<file path="src/rtl/risc_pkg.sv">
// Shared constants and types for the program/data memory bus.
package risc_pkg;

    localparam int DATA_WIDTH = 8;
    localparam int ADDR_WIDTH = 5;

    typedef logic port_id_t;

    typedef enum logic [1:0] {
        ARB_IDLE = 2'd0,
        ARB_OWN0 = 2'd1,
        ARB_OWN1 = 2'd2
    } arb_state_t;

    typedef struct packed {
        logic                  sel;
        logic                  rd;
        logic                  wr;
        logic [ADDR_WIDTH-1:0] addr;
        logic [DATA_WIDTH-1:0] wdata;
    } mem_cmd_t;

endpackage

</file>
<file path="src/rtl/arb_rr_pick.sv">
// Two-way round-robin picker.
// A locked state restricts the pick to its owner.
module arb_rr_pick
    import risc_pkg::*;
(
    input  logic [1:0] req,
    input  port_id_t   rr_last,
    input  arb_state_t state,
    output logic [1:0] gnt,
    output port_id_t   gnt_id
);

    always_comb begin
        gnt    = 2'b00;
        gnt_id = 1'b0;
        case (state)
            ARB_IDLE: begin
                if (req == 2'b11) gnt_id = ~rr_last;
                else              gnt_id = req[1];
                if (req != 2'b00) gnt = gnt_id ? 2'b10 : 2'b01;
            end
            ARB_OWN0: begin
                if (req[0]) gnt = 2'b01;
            end
            ARB_OWN1: begin
                if (req[1]) begin
                    gnt    = 2'b10;
                    gnt_id = 1'b1;
                end
            end
            default: begin
                gnt    = 2'b00;
                gnt_id = 1'b0;
            end
        endcase
    end

endmodule

</file>
<file path="src/rtl/mem_bus_arbiter.sv">
// Arbiter sharing the 32x8 program/data memory between the CPU (port 0) and loader (port 1).
// state    | meaning
// ARB_IDLE | round-robin between requesters, no lock held
// ARB_OWN0 | port 0 holds the bus lock, port 1 waits
// ARB_OWN1 | port 1 holds the bus lock, port 0 waits
module mem_bus_arbiter #(
    parameter int DATA_WIDTH = risc_pkg::DATA_WIDTH,
    parameter int ADDR_WIDTH = risc_pkg::ADDR_WIDTH,
    parameter int LOCK_MAX   = 4
) (
    input  logic                  clk,
    input  logic                  rst,
    input  logic [1:0]            req,
    input  logic [1:0]            lock,
    input  logic [1:0]            we,
    input  logic [ADDR_WIDTH-1:0] addr0,
    input  logic [ADDR_WIDTH-1:0] addr1,
    input  logic [DATA_WIDTH-1:0] wdata0,
    input  logic [DATA_WIDTH-1:0] wdata1,
    output logic [1:0]            gnt,
    output logic [1:0]            rvalid,
    output logic [DATA_WIDTH-1:0] rdata,
    output logic [1:0]            owner,
    output logic                  mem_sel,
    output logic                  mem_rd,
    output logic                  mem_wr,
    output logic [ADDR_WIDTH-1:0] mem_addr,
    output logic [DATA_WIDTH-1:0] mem_wdata,
    input  logic [DATA_WIDTH-1:0] mem_rdata
);
    import risc_pkg::*;

    localparam logic [3:0] LOCK_CNT_MAX = 4'(LOCK_MAX);

    arb_state_t state, state_nxt;
    port_id_t   rr_last, rr_nxt, pick_id, own_id, rd_port;
    logic [1:0] pick_gnt;
    logic [3:0] lock_cnt, cnt_nxt, cnt_inc;
    logic       any_gnt, pick_we, pick_lock, rd_valid;
    mem_cmd_t   cmd;

    arb_rr_pick u_pick (
        .req     (req),
        .rr_last (rr_last),
        .state   (state),
        .gnt     (pick_gnt),
        .gnt_id  (pick_id)
    );

    // Grants are blocked while reset is held so nothing reaches the memory.
    assign gnt       = rst ? pick_gnt : 2'b00;
    assign any_gnt   = |gnt;
    assign pick_we   = pick_id ? we[1] : we[0];
    assign pick_lock = pick_id ? lock[1] : lock[0];
    assign own_id    = (state == ARB_OWN1);
    assign cnt_inc   = lock_cnt + 4'd1;

    always_comb begin
        cmd = '0;
        if (any_gnt) begin
            cmd.sel   = 1'b1;
            cmd.rd    = ~pick_we;
            cmd.wr    = pick_we;
            cmd.addr  = pick_id ? addr1 : addr0;
            cmd.wdata = pick_id ? wdata1 : wdata0;
        end
    end

    assign mem_sel   = cmd.sel;
    assign mem_rd    = cmd.rd;
    assign mem_wr    = cmd.wr;
    assign mem_addr  = cmd.addr;
    assign mem_wdata = cmd.wdata;

    always_comb begin
        state_nxt = state;
        cnt_nxt   = lock_cnt;
        rr_nxt    = rr_last;
        case (state)
            ARB_IDLE: begin
                if (any_gnt) begin
                    rr_nxt = pick_id;
                    // With LOCK_MAX == 1 the opening grant already exhausts the lock.
                    if (pick_lock && (LOCK_MAX > 1)) begin
                        state_nxt = pick_id ? ARB_OWN1 : ARB_OWN0;
                        cnt_nxt   = 4'd1;
                    end
                end
            end
            ARB_OWN0, ARB_OWN1: begin
                if (!any_gnt || !pick_lock || (cnt_inc == LOCK_CNT_MAX)) begin
                    state_nxt = ARB_IDLE;
                    cnt_nxt   = 4'd0;
                    rr_nxt    = own_id;
                end else begin
                    cnt_nxt = cnt_inc;
                end
            end
            default: begin
                state_nxt = ARB_IDLE;
                cnt_nxt   = 4'd0;
            end
        endcase
    end

    always_ff @(posedge clk or negedge rst) begin
        if (!rst) begin
            state    <= ARB_IDLE;
            rr_last  <= 1'b1;
            lock_cnt <= 4'd0;
            rd_valid <= 1'b0;
            rd_port  <= 1'b0;
        end else begin
            state    <= state_nxt;
            rr_last  <= rr_nxt;
            lock_cnt <= cnt_nxt;
            rd_valid <= any_gnt & ~pick_we;
            rd_port  <= pick_id;
        end
    end

    always_comb begin
        case (state)
            ARB_OWN0: owner = 2'b01;
            ARB_OWN1: owner = 2'b10;
            default:  owner = 2'b00;
        endcase
    end

    assign rvalid = rd_valid ? (rd_port ? 2'b10 : 2'b01) : 2'b00;
    assign rdata  = rd_valid ? mem_rdata : '0;

endmodule

</file>
<file path="config.mk">
export PLATFORM = ihp-sg13g2
export DESIGN_NAME = mem_bus_arbiter
export DESIGN_NICKNAME = d
export VERILOG_FILES = /design/src/rtl/risc_pkg.sv /design/src/rtl/arb_rr_pick.sv /design/src/rtl/mem_bus_arbiter.sv
export SDC_FILE = /design/constraint.sdc
export NUM_CORES = 1
export LEC_CHECK = 0
export ABC_CLOCK_PERIOD_IN_PS = 1900
export BUFFER_PORTS_ARGS = -buffer_cell sg13g2_buf_1
export CORE_AREA = 18 18 81 84
export CTS_BUF_LIST = sg13g2_buf_4
export CTS_CLUSTER_DIAMETER = 50
export DETAILED_ROUTE_END_ITERATION = 10
export DIE_AREA = 0 0 99 102
export PLACE_DENSITY_LB_ADDON = 0.12
export SETUP_SLACK_MARGIN = 0.3
export SLEW_MARGIN = 20
export SYNTH_ARGS = -nofsm -noshare
export SYNTH_HDL_FRONTEND = slang
export SYNTH_SLANG_ARGS = --single-unit
</file>
<file path="constraint.sdc">
create_clock -name clk -period 1.9 [get_ports clk]
set_input_delay 0.38 -clock clk [delete_from_list [all_inputs] [get_ports clk]]
set_output_delay 0.38 -clock clk [all_outputs]
set_load 0.03 [all_outputs]
</file>
== Yosys cells after proc, flatten, opt, wreduce, memory -nomap -nowiden ==
Index checks and enable logic that the tools add are counted.

* Register bits after elaboration: 9
* Bits of input ports: 42
* Output and inout port bits: 30

* Add/sub/neg operators: 1
* Equality and inequality tests: 7
* Multiplexer cells: 31
* Bitwise logic cells: 3
* Reductions and logical operators: 12

{| class="wikitable"
|+ Operators by type and width
! cell !! number
|-
| $mux 2 || 10
|-
| $mux 16 || 1
|-
| $mux 8 || 2
|-
| $mux 4 || 3
|-
| $mux 1 || 8
|-
| $pmux 2 s2 || 2
|-
| $pmux 4 s2 || 1
|-
| $ne 2x2->1 const B || 3
|-
| $pmux 2 s3 || 1
|-
| $reduce_and 3->1 || 2
|-
| $mux 5 || 1
|-
| $add 4x1->4 const B || 1
|-
| $eq 2x2->1 const B || 2
|-
| $eq 4x3->1 const B || 1
|-
| $pmux 1 s2 || 2
|-
| $reduce_bool 2->1 || 2
|-
| $reduce_or 2->1 || 2
|-
| $eq 2x1->1 const B || 1
|-
| $logic_not 1->1 || 2
|-
| $logic_not 2->1 || 1
|-
| $logic_or 1x1->1 || 2
|-
| $not 1->1 || 2
|-
| $reduce_and 2->1 || 1
|-
| $and 1x1->1 || 1
|}

== Depth between registers and ports, before layout ==
* Word-level depth: 13
* Depth in mapped cells: 6

== Hierarchy ==
Synthesis repeated with hierarchy kept, for this count alone.

* Cells, all modules: 118
* Area total of the unflattened synthesis: 1444.3 sq um

{| class="wikitable"
|+ Modules (own cells, without submodules)
! module !! instances !! cells an instance !! area each (sq um) !! seq. area each (sq um)
|-
| mem_bus_arbiter || 1 || 111 || 1378.9 || 440.9
|-
| arb_rr_pick || 1 || 7 || 65.3 || 0.0
|}

== Worst setup path after synthesis ==
Ideal clock, no wire load.

* Path type: input port to output port
* From: in req[0]
* To: out mem_addr[0]
* Data arrival time: 1.111 ns
* Data required time: 1.520 ns
* Path slack: 0.409 ns
* Cell stages on the path: 5
* Buffers on the path: 1
* Cells stage by stage: nand2b_1 > o21ai_1 > buf_2 > nand2_1 > a21oi_1

* Cells in the longest elaborated chain, start to end: 9
* Elaborated cells between the ends (all ways): 13
* Those cells by class: eq/ne: 1; mux: 10; reduce/logical: 2

{| class="wikitable"
|+ Ends and longest elaborated chain
! what !! RTL line !! text
|-
| start: declaration || mem_bus_arbiter.sv:13 || <nowiki>input logic [1:0] req,</nowiki>
|-
| $eq 2x2->1 || arb_rr_pick.sv:18 || <nowiki>if (req == 2'b11) gnt_id = ~rr_last;</nowiki>
|-
| $mux 1 || arb_rr_pick.sv:18 ||
|-
| $mux 1 || arb_rr_pick.sv:16 || <nowiki>case (state)</nowiki>
|-
| $mux 2 (2 in series) || arb_rr_pick.sv:20 || <nowiki>if (req != 2'b00) gnt = gnt_id ? 2'b10 : 2'b01;</nowiki>
|-
| $pmux 2 s3 || arb_rr_pick.sv:16 ||
|-
| $mux 2 || mem_bus_arbiter.sv:51 || <nowiki>assign gnt = rst ? pick_gnt : 2'b00;</nowiki>
|-
| $reduce_or 2->1 || mem_bus_arbiter.sv:52 || <nowiki>assign any_gnt = |gnt;</nowiki>
|-
| $mux 16 * || mem_bus_arbiter.sv:60 || <nowiki>if (any_gnt) begin</nowiki>
|-
| end: declaration || mem_bus_arbiter.sv:27 || <nowiki>output logic [ADDR_WIDTH-1:0] mem_addr,</nowiki>
|}

Mark *: on every way between the ends. The rest lies on a longest branch, timed or not. The select of a mux whose other input is x is not followed.

== Final worst setup path ==
* From: in req[1]
* To: out mem_wdata[3]

* Cells in the longest elaborated chain, start to end: 9
* Elaborated cells between the ends (all ways): 14
* Those cells by class: eq/ne: 1; mux: 11; reduce/logical: 2

{| class="wikitable"
|+ Ends and longest elaborated chain
! what !! RTL line !! text
|-
| $eq 2x2->1 || arb_rr_pick.sv:18 ||
|-
| $mux 1 || arb_rr_pick.sv:18 ||
|-
| $mux 1 || arb_rr_pick.sv:16 ||
|-
| $mux 2 (2 in series) || arb_rr_pick.sv:20 ||
|-
| $pmux 2 s3 || arb_rr_pick.sv:16 ||
|-
| $mux 2 || mem_bus_arbiter.sv:51 ||
|-
| $reduce_or 2->1 || mem_bus_arbiter.sv:52 ||
|-
| $mux 16 * || mem_bus_arbiter.sv:60 ||
|-
| end: declaration || mem_bus_arbiter.sv:28 || <nowiki>output logic [DATA_WIDTH-1:0] mem_wdata,</nowiki>
|}

Marked as above.

==> metrics.yaml <==
timing:
  period_minus_slack_ns: 1.572
  drv_fanout: 0
  rsz0062_at_grt: "false"
  relSlewSlack_pct: 91.61
  worstMarginPinSlew_ns: 0.2104
  slew_viol_final: 0
  setup_slack_ns: 0.3280
  period_share_pct: 82.74
  hold_viol: 0
  tns_ns: 0
  holdWs_ns: 0.3258
  clock_skew_ns: 0.004724
  timing.fmax_mhz: 636.1
  setup_viol: 0
place:
  post-place-ws_ns: 0.2157
  place_congestion: 0.5425
  postPlaceCellArea_mm2: 0.002010
  hpwl_um: 3814
  port_buffers: 71
  dp_cells: 201
detailed_routing:
  wl_per_cell_um: 21.67
  ant_nets: 0
  first_pass_iters: 4
  routed.top_layer: "Metal4"
  vias_per_cell: 5.127
  metal2Wirelength_um: 2874
  wl_metal3_um: 1653
  routed_wl_um: 4593
  drc: 0
  wl_metal4_um: 65
  drt_iter0_drc: 75
  route.vias.total: 1087
synth:
  syn_area_mm2: 0.001448
  synth_top_area_share_pct: 30.45
  synthCells: 125
  ys_warn_count: 1
  syn_area_per_cell_um2: 11.58
  ys_seq_area_share_pct: 30.45
  synthTopCellsByArea: "dfrbpq_1, nand2_1, a21oi_1"
  synth_top_area_cell: "dfrbpq_1"
  syn_nets: 167
  ys_ff_latch: 9
  synth.distinct_cells: 23
setup_path:
  endpoint_kind: "output pin"
  cp_cell_sequence: "buf_2 -> nor2b_2 -> buf_2 -> o21ai_1 -> buf_8 -> buf_1 -> a21oi_1 -> buf_2"
  worst_ep_arrival_time_ns: 1.19
  path_common_cell: "buf_2"
  critPathLaunchType: "input pin"
  required_ns: 1.52
  critical_path_class: "in -> out"
  slowest_stage: "buf_2"
  max_stage_delay_ns: 0.14
  worst-path-max-fanout: 6
final_layout:
  syn2layout_area_growth_pct: 53.88
  final_core_util_pct: 55.57
  drive_above_1_share_pct: 16.51
  diodes: 0
  stdcell_area_mm2: 0.002228
  nFillCells: 264
  fin_cells: 212
  nets: 255
floorplan:
  core_area_mm2: 0.004010
  die_h_um: 102
  ioPinCount: 72
  well_tap_count: 0
  die_area_mm2: 0.01010
  die_x_um: 99
  rows: 17
  start_util_pct: 36.11
cts:
  cts_tree: "done"
  postCtsHoldBufs: 0
  cts_max_path_buffers: 2
  clkSinkCount: 9
  htree_levels: 1
  cts_root_buffer: "buf_4"
  cts_buffers: 3
  clk_latency_ns: 0.16
  cts.clk_slew.worst_paths_ns: 0.04
grt:
  grt_max_degree: 9
  grtUsageTotal_pct: 6.039
  grt_overflow: 0
  grt_pass1_wl_um: 6847
  grt_pass1_vias: 1029
  grt_antenna_before_repair: 0
power_and_ir_drop:
  peakVddDrop_uv: 1649
  power.density_mw_per_mm2: 327.9
  p_leak_nw: 119.1
  total_power_uw: 730.6
hold_path:
  hp-class: "reg -> reg"
flow_run:
  drv_cap: 0
run_status:
  status: "complete, no violations"
[area by class of cell]
| cell class | instances | area (um^2) | share of cell area [%] |
|---|---|---|---|
| clock inverters | 1 | 5.443 | 0.2443 |
| clock buffers | 3 | 43.55 | 1.954 |
| inverters | 7 | 43.55 | 1.954 |
| multi-input cells | 103 | 919.9 | 41.29 |
| repair buffers | 89 | 771.1 | 34.61 |
| flip-flops and latches | 9 | 444.5 | 19.95 |
[flip-flops by register name, indices dropped and copies added (netlist names)]
signal / cells
lock_cnt: 4
rd_port: 1
rd_valid: 1
rr_last: 1
state: 2
[worst max-delay path: cells and delay by family]
kind | cells | cell delay [ns]
buffers and inverters | 5 | 0.50
AND/OR/NAND/NOR | 1 | 0.13
AO/OA/AOI/OAI | 2 | 0.18
[kinds of logic (layout without fill, tap and decap cells)]
logic type      after synthesis  in the layout  synth area share (%)
simple gates                 69             69                 39.10
compound gates               30             30                 19.92
buf+inv                      13            100                 6.266
flops                         9              9                 30.45
xor+xnor                      3              3                 3.008
mux                           1              1                 1.253
[timing repair]
action                                  CTS  global route
endpoints found under the hold margin     0             0
pin swaps                                 1             3
endpoints found under the setup margin   15            15
resized for setup                        17            19
setup buffers                             3             4
[metal layers]
layer	vias to the layer above	GRT usage (%)
Metal5	-	0
Metal4	0	0
Metal3	16	7.581
Metal2	479	17.63
Metal1	592	-
[cell usage in the layout, fill, tap and decap left out, types with 4 or more instances in the layout]
cell type	instances
buf_2	20
nand2_1	32
inv_1	7
buf_8	5
o21ai_1	7
a21oi_1	18
buf_4	4
buf_1	63
nand3_1	6
dfrbpq_1	7
nor2b_1	4
nor3_1	4
nor2_1	5
and2_1	12
[report_power, final]
part	switching [mW]	internal [mW]
Sequential	0.0252	0.302
Combinational	0.172	0.132
Clock	0.0396	0.0593
[worst paths after layout]
path / from / end / slack, ns / cells past startpoint
max: req[1] / mem_wdata[3] / 0.33 / 8
min: lock_cnt[1]$_DFFE_PN0P_ / lock_cnt[1]$_DFFE_PN0P_ / 0.33 / 2
max reg2reg: state[0]$_DFFE_PN0P_ / lock_cnt[3]$_DFFE_PN0P_ / 0.71 / 7
min reg2reg: lock_cnt[1]$_DFFE_PN0P_ / lock_cnt[1]$_DFFE_PN0P_ / 0.33 / 2
max in group asynchronous: rst / rd_port$_DFF_PN0_ / 1.15 / 2
min in group asynchronous: rst / rr_last$_DFFE_PN1P_ / 0.47 / 1
[synthesized netlist by cell type]
cell type,n
a21o_1,2
a21oi_1,18
a21oi_2,1
a22oi_1,2
and2_1,12
buf_1,2
buf_2,4
dfrbpq_1,9
inv_1,6
inv_2,1
mux2_1,1
nand2_1,32
nand2b_1,2
nand3_1,6
nand3b_1,1
nor2_1,6
nor2b_1,4
nor2b_2,1
nor3_1,4
nor4_1,1
o21ai_1,7
xnor2_1,2
xor2_1,1
Note: power is estimated with default switching activity, not from simulation.
